[src/rtl/ps2_frame_tx.sv]
// Serial frame transmitter: start(0), 8 data bits LSB first, odd parity, stop(1),
// with a generated serial clock whose rising edge lands mid-bit for the receiver.
module ps2_frame_tx #(
  parameter int CLKS_PER_BIT  = 4,
  parameter int IDLE_GAP_BITS = 1
) (
  input  logic       clk,
  input  logic       reset,
  input  logic [7:0] data_in,
  input  logic       data_valid,
  output logic       data_ready,
  output logic       serial_data_out,
  output logic       serial_clk_out,
  output logic       frame_done
);

  localparam int HALF       = CLKS_PER_BIT / 2;
  localparam int CW         = (CLKS_PER_BIT > 2) ? $clog2(CLKS_PER_BIT) : 1;
  localparam int GAP_CYCLES = IDLE_GAP_BITS * CLKS_PER_BIT;
  localparam int GW         = (GAP_CYCLES > 1) ? $clog2(GAP_CYCLES) : 1;
  localparam int GAP_LAST   = (GAP_CYCLES > 0) ? GAP_CYCLES - 1 : 0;

  localparam logic [CW-1:0] CYC_LAST  = CW'(CLKS_PER_BIT - 1);
  localparam logic [CW-1:0] DONE_AT   = CW'(CLKS_PER_BIT - 2);
  localparam logic [CW-1:0] HALF_LAST = CW'(HALF - 1);
  localparam logic [GW-1:0] GAP_END   = GW'(GAP_LAST);

  typedef enum logic [1:0] {IDLE, SHIFT, GAP} state_t;

  state_t        state;
  logic [CW-1:0] cyc_cnt;
  logic [3:0]    bit_idx;
  logic [GW-1:0] gap_cnt;
  logic [9:0]    frame_bits;
  logic          accept;

  function automatic logic odd_parity(input logic [7:0] b);
    return ~^b;
  endfunction

  assign data_ready = (state == IDLE);
  assign accept     = data_valid && (state == IDLE);

  // Bits 1..10 of the frame; the start bit is driven directly at acceptance.
  always_ff @(posedge clk) begin
    if (accept) frame_bits <= {1'b1, odd_parity(data_in), data_in};
  end

  always_ff @(posedge clk or negedge reset) begin
    if (!reset) begin
      state           <= IDLE;
      cyc_cnt         <= '0;
      bit_idx         <= '0;
      gap_cnt         <= '0;
      serial_data_out <= 1'b1;
      serial_clk_out  <= 1'b1;
      frame_done      <= 1'b0;
    end else begin
      case (state)
        IDLE: begin
          frame_done <= 1'b0;
          if (data_valid) begin
            state           <= SHIFT;
            bit_idx         <= '0;
            cyc_cnt         <= '0;
            serial_data_out <= 1'b0;
            serial_clk_out  <= 1'b0;
          end
        end
        SHIFT: begin
          if (cyc_cnt == CYC_LAST) begin
            cyc_cnt <= '0;
            if (bit_idx == 4'd10) begin
              frame_done      <= 1'b0;
              serial_data_out <= 1'b1;
              serial_clk_out  <= 1'b1;
              gap_cnt         <= '0;
              state           <= (GAP_CYCLES == 0) ? IDLE : GAP;
            end else begin
              bit_idx         <= bit_idx + 4'd1;
              serial_data_out <= frame_bits[bit_idx];
              serial_clk_out  <= 1'b0;
            end
          end else begin
            cyc_cnt        <= cyc_cnt + 1'b1;
            // Clock rises once the upcoming cycle is in the second half of the bit.
            serial_clk_out <= (cyc_cnt >= HALF_LAST);
            frame_done     <= (bit_idx == 4'd10) && (cyc_cnt == DONE_AT);
          end
        end
        GAP: begin
          if (gap_cnt == GAP_END) state <= IDLE;
          else                    gap_cnt <= gap_cnt + 1'b1;
        end
        default: state <= IDLE;
      endcase
    end
  end

endmodule

[config.mk]
export PLATFORM = asap7
export DESIGN_NAME = ps2_frame_tx
export DESIGN_NICKNAME = d
export VERILOG_FILES = /design/src/rtl/ps2_frame_tx.sv
export SDC_FILE = /design/constraint.sdc
export NUM_CORES = 1
export LEC_CHECK = 0
export BUFFER_PORTS_ARGS = -buffer_cell BUFx4_ASAP7_75t_R
export CORE_UTILIZATION = 30
export CORNER = BC
export CTS_CLUSTER_SIZE = 24
export DETAILED_ROUTE_END_ITERATION = 10
export PLACE_DENSITY = 0.57
export SYNTH_ARGS = -nofsm -noshare
export SYNTH_HDL_FRONTEND = slang
export SYNTH_SLANG_ARGS = --single-unit
[constraint.sdc]
# times in ps, capacitances in fF
create_clock -name clk -period 170 [get_ports clk]
set_input_delay 34 -clock clk [delete_from_list [all_inputs] [get_ports clk]]
set_output_delay 34 -clock clk [all_outputs]
set_load 2 [all_outputs]
# Yosys cells after proc, flatten, opt, wreduce, memory -nomap -nowiden
# Cells that the tools add are included.
# totals
output_inout_bits	4
inputBits	11
regBits	22
word_cells	66
# op_classes
n_reduce_logical	12
muxes	28
n_lt_le_gt_ge	2
n_addsub	3
n_eq_ne	13
# op_table
operator	n
$mux 2	9
$mux 4	3
$ne 2x2->1 const B	6
$reduce_and 4->1	3
$eq 2x2->1 const B	4
$mux 1	8
$pmux 2 s2	2
$pmux 4 s2	1
$reduce_xnor 8->1	1
$pmux 1 s2	3
$pmux 2 s3	1
$lt 4x5->1 const B	1
$add 2x1->2 const B	2
$add 4x1->4 const B	1
$bmux 1 s4	1
$eq 4x4->1 const B	1
$reduce_and 2->1	2
$reduce_bool 2->1	2
$ne 3x3->1 const B	1
$reduce_and 3->1	1
$eq 2x1->1 const B	1
$ge 2x1->1 const B	1
$logic_and 1x1->1	2
$logic_not 2->1	1

# Logic depth before layout (Yosys ltp)
# Gate-level depths: netlist of the first run.
# logic_depth
depth_word	5
mapped_depth	7
depth_no_buf	5

# Worst setup path before layout of the first run
# No wires, ideal clock.
# synth_path
path_kind	register to register
start	register cyc_cnt[0]
end	register frame_done
slack_ps	-9.9
period_less_slack_ps	179.9
stages_incl_launch_ff	8
required_ps	155.2
n_path_buf	2
arrival_time_ps	165.1
setup_ps	14.8
path_cell_list	DFFASRHQNx1 -> BUFx6f -> OR2x2 -> OR3x1 -> BUFx6f -> AOI22x1 -> AO21x1 -> AO32x2
# synth_between
elab_chain_len	4
elab_cells_between_ends	7
classes_between	eq/ne (3); mux (2); reduce/logical (2)
# synth_lines
element	line	source
start, declared	31	logic [CW-1:0] cyc_cnt;
start signal, assigned	85	cyc_cnt <= cyc_cnt + 1'b1;
$eq 2x2->1	88	frame_done <= (bit_idx == 4'd10) && (cyc_cnt == DONE_AT);
$logic_and 1x1->1	88	
$mux 1	71	if (cyc_cnt == CYC_LAST) begin
$pmux 1 s2	59	case (state)
end signal, assigned	88	
end, declared	14	output logic frame_done
# Parallel ways exist; a longest one is shown, timed or not.
# A chain may end at the register's enable or synchronous reset.

# Worst setup path after layout of the first run
# layout_path
start	register bit_idx[1]
end	register serial_data_out
# layout_between
elab_chain_len	5
elab_cells_between_ends	6
classes_between	eq/ne (1); mux (5)
# layout_lines
element	line	source
start, declared	32	logic [3:0] bit_idx;
start signal, assigned	80	bit_idx <= bit_idx + 4'd1;
$bmux 1 s4	81	serial_data_out <= frame_bits[bit_idx];
$mux 1 (implied by the code)	81	
$mux 1 (*)	73	if (bit_idx == 4'd10) begin
$mux 1 (*)	71	
$pmux 1 s2 (*)	59	
end signal, assigned	81	
end, declared	12	output logic serial_data_out,
# Mark *: on every way between the ends. The rest lies on a longest branch, timed or not. The select of a mux whose other input is x is not followed.

==> reports/results.txt, run 1 <==
Clock root buffer - BUFx2
Post-route setup TNS - 0 ps
DR pass1 iterations - 3
Largest family of logic cells by synthesized area - simple AND/OR/NAND/NOR gates
Tmin final - 169 ps
Critical path endpoint category - register
Crit Path Class - register to register
Num CTS Buffers - 3
Max rail drop VDD - 0.00697 V
Tot GR Track Use - 4.27%
DR DRC count - 0
Filler cells - 300
R2r setup slk - 1 ps
M3 WL - 153 µm
WL final - 324 µm
Clock skew - 3.37 ps
Core area - 58.0 µm²
Crit path DAT - 203 ps
Max_cap viols - 0
M4 wire length - 19 µm
Leakage power figure - 14.5 nW
Final Worst Setup Slack - 1.12 ps
Power Total - 0.00107 W
CTS tree - done
R2R Path Start - bit_idx[1]$_DFFE_PN0P_
Starting DRT DRC Count - 50
Worst-case clock buffer depth - 2
Clock Latency Late Sink - 36 ps
Adder-cell share of the synthesized area - 0%
Starting Density - 30.9%
Synth cell types - 28
Area grow syn2layout - 32.8%
Share of cells above drive strength 1 - 42.2%
CP max FO - 10
CP Launch Type - register
Cell Area, Synth - 17.9 µm²
Die Y - 9.73 µm
Final period util - 99.3%
NumNets Final - 197
Worst hold path class - input pin to async pin
Final setup viols - 0
Post-route design area - 23.8 µm²
Std-Cell Rows - 28
R2R cell count - 6
Final Max Slew Viols - 0
Via density - 5.39
Fmax - 5920 MHz
WL/cell - 1.34 µm
Die Wd - 9.73 µm
Compound-cell area share of the yosys netlist - 20.3%
Io pins - 15
Final ANT Viol Nets - 0
Synth Warn # - 1
Via count - 1298
Post-synthesis simple-gate area fraction - 22.6%
Ant. Diodes - 0
Setup WS pre-CTS - 5.41 ps
M2 wire length - 141 µm
Worst-margin pin slew - 39.4 ps
PortBufs - 14
Placed cell areas - 22.4 µm²
Post-synthesis sequential area ratio - 42.2%
DP HPWL - 252 µm
Final hold violations - 0
Total gr overflow - 0
RePlAce Congestion - 0.507
RSZ-0062 raised after global routing - yes
First-pass GRT wire length - 532 µm
Relative slew margins - 87.7%
H-tree level count - 1
Worst EP required - 204 ps
Number of global-route vias before repair - 1213
Status - complete, no violations
Post-Syn Instances - 135
Power Density - 45100 nW/µm²
Post-synthesis xor/xnor area fraction - 6.27%
Register bit count reported by yosys - 22
Largest net degree at the start of global routing - 14
RR Endpoint - serial_data_out$_DFFE_PN1P_
Avg Inst Size Synth - 0.133 µm²
Num Clock Sinks - 22
DIE AREA - 94.6 µm²
Clock transition at the registers of the reported paths - 30 ps
## critical path: stages (launching register included)
cell and delay, ps:
DFFASRHQNx1 55, BUFx6f 20, NAND2x1 6, OA211x2 25, OA33x2 28, AO21x1 15
OA21x2 16
## sequential cells by signal (all words and copies together), names as in the netlist
register	count
frame_bits	9
serial_clk_out	1
serial_data_out	1
state	2
bit_idx	4
cyc_cnt	2
frame_done	1
gap_cnt	2
## what timing repair did
item,CTS,global route
setup endpoints to repair,1,6
resized for setup,2,2
setup buffers,6,4
pin swaps,1,2
hold endpoints to repair,12,0
hold buffers,1,0
## layout by cell type, fill, tap and decap left out, types with 5 or more instances in the layout
cell / n
OA211x2: 5
TIEHIx1: 13
DFFHQNx1: 9
DFFASRHQNx1: 13
OR3x1: 6
NOR2x1: 6
BUFx4: 13
AO21x1: 20
INVx1: 21
NAND2x1: 10
XNOR2x2: 7
BUFx3: 22
## metrics by stage
step,utilization [%],hold slack [ps],std cells
4_1_cts,40.3,5.73,237
2_1_floorplan,-,8.21,147
6_report,41.0,5.79,241
5_1_grt,41.0,3.80,241
3_3_place_gp,38.6,40.9,226
3_5_place_dp,38.6,41.2,226
## cells in the mapped netlist
master        n  area [µm²]
BUFx2         4       0.292
AOI22x1       1       0.146
OA211x2       5       0.583
OR3x4         3       0.394
AND4x2        1       0.117
TIEHIx1       1      0.0437
AO32x2        1       0.131
NOR2x1        7       0.612
BUFx6f        2       0.292
OR4x1         1       0.102
AND3x1        3       0.262
AND2x6        1       0.175
DFFHQNx1      9        2.62
OA33x2        1       0.146
DFFASRHQNx1  13        4.93
XNOR2x2       7        1.12
OR4x2         1       0.117
NAND2x1      10       0.875
OA21x2        4       0.408
AND2x2        5       0.437
INVx1        21       0.919
AOI21x1       1       0.117
OR2x2         2       0.175
AO21x1       20        1.75
AND5x1        1       0.117
OAI21x1       3       0.350
NAND2x2       1       0.146
OR3x1         6       0.525
## cell families after synthesis
group | Yosys count
DFF | 22
other | 1
xor gates and xnor gates | 7
and+or+nand+nor | 42
AOI/OAI and AO/OA | 36
buffers and inverters | 27
## layout make-up
class / instances / area [µm²] / area share (%)
clock buffers: 3 / 0.219 / 0.920
clock inverters: 1 / 0.0729 / 0.307
inverters: 21 / 0.919 / 3.86
multi-input cells: 85 / 8.94 / 37.6
flip-flops and latches: 22 / 7.55 / 31.8
well taps: 56 / 1.63 / 6.87
tie cells: 13 / 0.569 / 2.39
repair buffers: 40 / 3.88 / 16.3
## per-layer routing
metal	global-route usage, %	vias to the layer above	share of wire (%)
M1	-	531	-
M2	9.52	710	44
M3	8.09	47	47
M4	1.60	10	5.9
M5	1.58	0	2.8
M6	0	0	0
M7	0	-	0
## power by group
group / internal (W) / switching, W / leakage, nW / total (W)
sequential: 0.000311 / 0.0000551 / 2.83 / 0.000366
combinational: 0.000354 / 0.000261 / 11.5 / 0.000615
clock: 0.0000276 / 0.0000644 / 0.179 / 0.0000920
## worst max-delay path by stage
stage	start	end	slack, ps	cells past startpoint
CTS	state[0]$_DFFE_PN0P_	bit_idx[2]$_DFFE_PN0P_	0.5	5
detailed placement	cyc_cnt[0]$_DFFE_PN0P_	gap_cnt[1]$_DFFE_PN0P_	5	6
global placement	cyc_cnt[0]$_DFFE_PN0P_	gap_cnt[1]$_DFFE_PN0P_	7	6
finish	bit_idx[1]$_DFFE_PN0P_	serial_data_out$_DFFE_PN1P_	1	6
floorplan	cyc_cnt[0]$_DFFE_PN0P_	frame_done$_DFFE_PN0P_	-7	7
global route	bit_idx[1]$_DFFE_PN0P_	serial_data_out$_DFFE_PN1P_	-3	6
(Power assumes the default switching activity.)
==> run 2, diff against run 1 <==
Settings changed: CORE_ASPECT_RATIO set to 1.4, CORE_UTILIZATION 30 to 52, PLACE_DENSITY 0.57 to 0.83.
==> reports/results.txt, run 2 (same netlist as run 1, synthesis figures left out) <==
Filler cells - 161 (was 300)
Ant. Diodes - 0 (unchanged)
Die Wd - 6.96 µm (was 9.73 µm)
Worst path cell trace - BUFx3 > OR3x2 > BUFx6f > OR3x4 > NAND2x1 (was BUFx6f > NAND2x1 > OA211x2 > OA33x2 > AO21x1 > OA21x2)
WL/cell - 1.38 µm (was 1.34 µm)
Power Density - 45500 nW/µm² (was 45100 nW/µm²)
Num CTS Buffers - 3 (unchanged)
Relative slew margins - 79.2% (was 87.7%)
Cell Int Power - 0.000672 W (was 0.000692 W)
Most common cell after layout, fill and taps aside - INVx1 (was BUFx3)
Worst hold path class - input pin to async pin (unchanged)
CP Launch Type - register (unchanged)
Top flop regs - frame_bits x9, bit_idx x4 (unchanged)
Share of cells above drive strength 1 - 39.7% (was 42.2%)
Clock skew - 3.54 ps (was 3.37 ps)
CP max FO - 6 (was 10)
Leakage power figure - 13.9 nW (was 14.5 nW)
DR pass1 iterations - 2 (was 3)
Tot GR Track Use - 6.46% (was 4.27%)
Crit-path max cell delay - 50 ps (was 55 ps)
DIE AREA - 62.2 µm² (was 94.6 µm²)
First-pass GRT wire length - 514 µm (was 532 µm)
Tmin final - 171 ps (was 169 ps)
Std-Cell Rows - 25 (was 28)
H-tree level count - 1 (unchanged)
Io pins - 15 (unchanged)
Area grow syn2layout - 28.5% (was 32.8%)
Critical path endpoint category - register (unchanged)
Clock Latency Late Sink - 36 ps (about the same)
Clock root buffer - BUFx2 (unchanged)
Via count - 1315 (was 1298)
Clock transition at the registers of the reported paths - 30 ps (about the same)
Worst-margin pin slew - 66.7 ps (was 39.4 ps)
RSZ-0062 raised after global routing - yes (unchanged)
Max rail drop VDD - 0.0143 V (was 0.00697 V)
Worst EP required - 193 ps (was 204 ps)
DR DRC count - 0 (unchanged)
CP Launch Point - state[0]$_DFFE_PN0P_ (was bit_idx[1]$_DFFE_PN0P_)
Logic pwr share - 56.5% (was 57.3%)
Fmax - 5860 MHz (was 5920 MHz)
Power Total - 0.00105 W (was 0.00107 W)
WL final - 316 µm (was 324 µm)
Final Worst Setup Slack - -0.591 ps (was 1.12 ps)
Via density - 5.74 (was 5.39)
Clock power frac - 8.8% (was 8.6%)
Sw Share - 35.8% (was 35.5%)
Sw power - 0.000376 W (was 0.000380 W)
CTS tree - done (unchanged)
Sequential Area - 7.55 µm² (unchanged)
RePlAce Congestion - 0.501 (was 0.507)
Total gr overflow - 0 (unchanged)
R2R Path Start - state[0]$_DFFE_PN0P_ (was bit_idx[1]$_DFFE_PN0P_)
Final Max Slew Viols - 0 (unchanged)
Number of flip-flops in the largest register - 9 (unchanged)
Sequential share of power - 34.8% (was 34.1%)
Commonest non-fill, non-tap cells in the layout - INVx1 (21), AO21x1 (20), BUFx3 (15) (was BUFx3 (22), INVx1 (21), AO21x1 (20))
CP max stage cell - DFFASRHQNx1 (unchanged)
Final hold violations - 0 (unchanged)
Area of the multi-input gates - 8.82 µm² (was 8.94 µm²)
Post-route setup TNS - -0.591 ps (was 0 ps)
Final ANT Viol Nets - 0 (unchanged)
Worst-case clock buffer depth - 2 (unchanged)
Status - finished, violations left (was complete, no violations)
Die Y - 8.94 µm (was 9.73 µm)
Final setup viols - 1 (was 0)
Crit path DAT - 194 ps (was 203 ps)
Crit Path Class - register to register (unchanged)
PortBufs - 14 (unchanged)
Largest register by flop count - frame_bits (unchanged)
Max_cap viols - 0 (unchanged)
Failing checks - negative setup slack
Starting Density - 54.0% (was 30.9%)
Final period util - 100% (was 99.3%)
Core area - 33.2 µm² (was 58.0 µm²)
DP HPWL - 255 µm (was 252 µm)
Num Clock Sinks - 22 (unchanged)
Starting DRT DRC Count - 20 (was 50)
Number of global-route vias before repair - 1216 (was 1213)
NumNets Final - 191 (was 197)
Largest net degree at the start of global routing - 14 (unchanged)
-- run 2: area by class of cell --
class / instances / share of cell area, %
Clock buffer: 3 / 0.951
Clock inverter: 1 / 0.317
Inverter: 21 / 3.99
Multi-Input combinational cell: 85 / 38.3
Sequential cell: 22 / 32.8
Tap cell: 50 / 6.34
Tie cell: 13 / 2.47
Timing Repair Buffer: 34 / 14.8
-- run 2: critical path: cells and delay by family, from the launching register on --
kind / cells / cell delay (ps)
buf+inv: 2 / 36
flops: 1 / 50
simple gates: 3 / 70
-- run 2: path summary, 6_finish.rpt --
kind	end	slack, ps	cells after the start
worst max register to register	bit_idx[1]$_DFFE_PN0P_	-0.6	5
min in group clk	frame_bits[1]$_DFFE_PP_	16	2
max in group asynchronous	serial_clk_out$_DFFE_PN1P_	140	2
worst min-delay path	bit_idx[0]$_DFFE_PN0P_	6	2
worst min register to register	gap_cnt[0]$_DFFE_PN0P_	42	1
worst max-delay path	bit_idx[1]$_DFFE_PN0P_	-0.6	5
-- run 2: power groups by stage --
stage               combinational (W)  sequential (W)  clock (W)
finish                       0.000592        0.000364  0.0000918
global placement             0.000549        0.000373          0
CTS                          0.000570        0.000364  0.0000912
global route                 0.000612        0.000370  0.0000957
floorplan                    0.000454        0.000369          0
detailed placement           0.000556        0.000375          0
-- run 2: per-stage QoR --
step / util (%) / area [µm²] / std cells / hold slack (ps) / worst slack [ps]
floorplan: - / 18.4 / 147 / 8.21 / -6.82
global placement: 66.9 / 22.2 / 219 / 40.9 / 8.45
detailed placement: 66.9 / 22.2 / 219 / 41.8 / 6.74
CTS: 68.5 / 22.7 / 226 / 7.05 / -1.33
global route: 69.4 / 23.0 / 229 / 6.35 / -2.92
finish: 69.4 / 23.0 / 229 / 6.24 / -0.591
-- run 2: timing repair --
item                                    CTS  global route
hold buffers                              1             0
endpoints found under the hold margin    13             0
pin swaps                                 1             3
gates resized for setup                   0             1
setup buffers                             2             3
endpoints found under the setup margin    1             6
-- run 2: layer usage --
| metal | track usage (%) | wire length, µm | up-vias |
|---|---|---|---|
| M1 | - | - | 519 |
| M2 | 11.5 | 103 | 721 |
| M3 | 15.2 | 181 | 67 |
| M4 | 2.18 | 24 | 8 |
| M5 | 2.12 | 7 | 0 |
| M6 | 0 | 0 | 0 |
| M7 | 0 | 0 | - |
==> run 3, diff against run 2 <==
==> constraint.sdc (replaced) <==
# times in ps, capacitances in fF
create_clock -name clk -period 170 [get_ports clk]
set_input_delay 17 -clock clk [delete_from_list [all_inputs] [get_ports clk]]
set_output_delay 17 -clock clk [all_outputs]
set_load 2 [all_outputs]
==> reports/results.txt, run 3 (same netlist as run 1, synthesis figures left out) <==
Final hold violations - 0 (unchanged)
Critical path endpoint category - register (unchanged)
Relative slew margins - 79.0% (was 79.2%)
Tot GR Track Use - 6.54% (was 6.46%)
M2 GRT Util - 11.7% (was 11.5%)
Post-route design area - 23.2 µm² (was 23.0 µm²)
DIE AREA - 62.2 µm² (unchanged)
DR pass1 iterations - 4 (was 2)
CP Launch Type - register (unchanged)
Logic pwr share - 56.0% (was 56.5%)
Hold WS - 7.16 ps (was 6.24 ps)
Final setup viols - 0 (was 1)
RePlAce Congestion - 0.501 (unchanged)
Commonest non-fill, non-tap cells in the layout - INVx1 (21), AO21x1 (20), BUFx4 (14) (was INVx1 (21), AO21x1 (20), BUFx3 (15))
Clock power frac - 8.8% (about the same)
Std-Cell Rows - 25 (unchanged)
WL/cell - 1.39 µm (was 1.38 µm)
Post-route setup TNS - 0 ps (was -0.591 ps)
Final period util - 98.3% (was 100%)
Via count - 1328 (was 1315)
CP max FO - 6 (unchanged)
Top flop regs - frame_bits x9, bit_idx x4 (unchanged)
DP HPWL - 255 µm (unchanged)
Placed cell areas - 22.2 µm² (unchanged)
Worst-margin pin slew - 67.2 ps (was 66.7 ps)
Final Max Slew Viols - 0 (unchanged)
Cell family with most CP delay - simple AND/OR/NAND/NOR gates (unchanged)
Number of global-route vias before repair - 1232 (was 1216)
Crit-path max cell delay - 47 ps (was 50 ps)
Worst EP required - 193 ps (about the same)
Num Clock Sinks - 22 (unchanged)
Die Wd - 6.96 µm (unchanged)
Share of cells above drive strength 1 - 40.7% (was 39.7%)
Crit path DAT - 190 ps (was 194 ps)
Crit Path Class - register to register (unchanged)
M3 WL - 187 µm (was 181 µm)
Max_cap viols - 0 (unchanged)
Ant. Diodes - 0 (unchanged)
Clock skew - 3.19 ps (was 3.54 ps)
Clock root buffer - BUFx2 (unchanged)
NumNets Final - 194 (was 191)
Core area - 33.2 µm² (unchanged)
CTS tree - done (unchanged)
CP Buf/Inv Count - 1 (was 2)
M4 wire length - 22 µm (was 24 µm)
DR DRC count - 0 (unchanged)
CP max stage cell - DFFASRHQNx1 (unchanged)
Tmin final - 167 ps (was 171 ps)
Final Util - 69.9% (was 69.4%)
M4 Resource Use GR - 1.98% (was 2.18%)
GR peak layer - M3 (unchanged)
Num CTS Buffers - 3 (unchanged)
Sw Share - 36.0% (was 35.8%)
Number of flip-flops in the largest register - 9 (unchanged)
Largest net degree at the start of global routing - 14 (unchanged)
Via density - 5.72 (was 5.74)
Most common cell after layout, fill and taps aside - INVx1 (unchanged)
Starting Density - 54.0% (unchanged)
Leakage power figure - 13.9 nW (about the same)
Worst-case clock buffer depth - 2 (unchanged)
Final ANT Viol Nets - 0 (unchanged)
WL final - 322 µm (was 316 µm)
Total gr overflow - 0 (unchanged)
Max rail drop VDD - 0.0138 V (was 0.0143 V)
Worst hold path class - input pin to async pin (unchanged)
Sequential share of power - 35.2% (was 34.8%)
Clock transition at the registers of the reported paths - 29 ps (was 30 ps)
Fmax - 5980 MHz (was 5860 MHz)
Status - complete, no violations (was finished, violations left)
RSZ-0062 raised after global routing - no (was yes)
Clock Latency Late Sink - 36 ps (about the same)
H-tree level count - 1 (unchanged)
First-pass GRT wire length - 519 µm (was 514 µm)
Largest register by flop count - frame_bits (unchanged)
M2 wire length - 105 µm (was 103 µm)
Die Y - 8.94 µm (unchanged)
Io pins - 15 (unchanged)
Sw power - 0.000375 W (was 0.000376 W)
Power Density - 44900 nW/µm² (was 45500 nW/µm²)
Area grow syn2layout - 29.6% (was 28.5%)
PortBufs - 14 (unchanged)
Cell Int Power - 0.000667 W (was 0.000672 W)
Worst path cell trace - OR2x2 > OR3x2 > BUFx6f > OR3x4 > NAND2x1 (was BUFx3 > OR3x2 > BUFx6f > OR3x4 > NAND2x1)
M3 GRT Util - 15.6% (was 15.2%)
Starting DRT DRC Count - 25 (was 20)
[run 3: power groups by stage]
stage | Clock (W) | Sequential, W | Combinational (W)
global placement | 0 | 0.000373 | 0.000549
finish | 0.0000917 | 0.000367 | 0.000583
global route | 0.0000957 | 0.000372 | 0.000603
CTS | 0.0000912 | 0.000368 | 0.000561
detailed placement | 0 | 0.000375 | 0.000556
floorplan | 0 | 0.000369 | 0.000454
[run 3: area by class of cell]
cell class | instances | area, µm²
well taps | 50 | 1.46
clock buffers | 3 | 0.219
fillers | 161 | 9.97
inverters | 21 | 0.919
flip-flops and latches | 22 | 7.55
multi-input cells | 85 | 8.82
clock inverters | 1 | 0.0729
tie cells | 13 | 0.569
repair buffers | 37 | 3.59
[run 3: what timing repair did]
| item | CTS | global route |
|---|---|---|
| setup buffers | 0 | 3 |
| endpoints found under the hold margin | 17 | 0 |
| setup endpoints to repair | 0 | 4 |
| gates resized for setup | 0 | 1 |
| hold buffers | 6 | 0 |
[run 3: through the flow]
step,power [W],setup WS [ps],cells
finish,0.00104,2.89,232
global route,0.00107,0.0630,232
CTS,0.00102,1.40,229
detailed placement,0.000931,6.74,219
global placement,0.000922,8.45,219
floorplan,0.000823,-6.82,147
[run 3: path summary, 6_finish.rpt]
check	from	to	slack, ps	depth (start not counted)
setup / recovery	cyc_cnt[0]$_DFFE_PN0P_	bit_idx[1]$_DFFE_PN0P_	3	5
hold / removal	reset	frame_done$_DFFE_PN0P_	7	3
setup reg to reg	cyc_cnt[0]$_DFFE_PN0P_	bit_idx[1]$_DFFE_PN0P_	3	5
hold reg to reg	gap_cnt[0]$_DFFE_PN0P_	gap_cnt[0]$_DFFE_PN0P_	42	1
max in group asynchronous	reset	serial_data_out$_DFFE_PN1P_	136	3
min in group clk	data_in[3]	frame_bits[3]$_DFFE_PP_	10	3
[run 3: worst register-to-register path, stage by stage, from the launching register on]
cell and delay [ps]:
DFFASRHQNx1 47, OR2x2 21, OR3x2 28, BUFx6f 17, OR3x4 33, NAND2x1 8
[run 3: routing by layer]
layer	up-vias	share of wire, %
M1	525	-
M5	0	2.2
M3	56	58
M7	-	0
M6	0	0
M2	739	33
M4	8	6.8
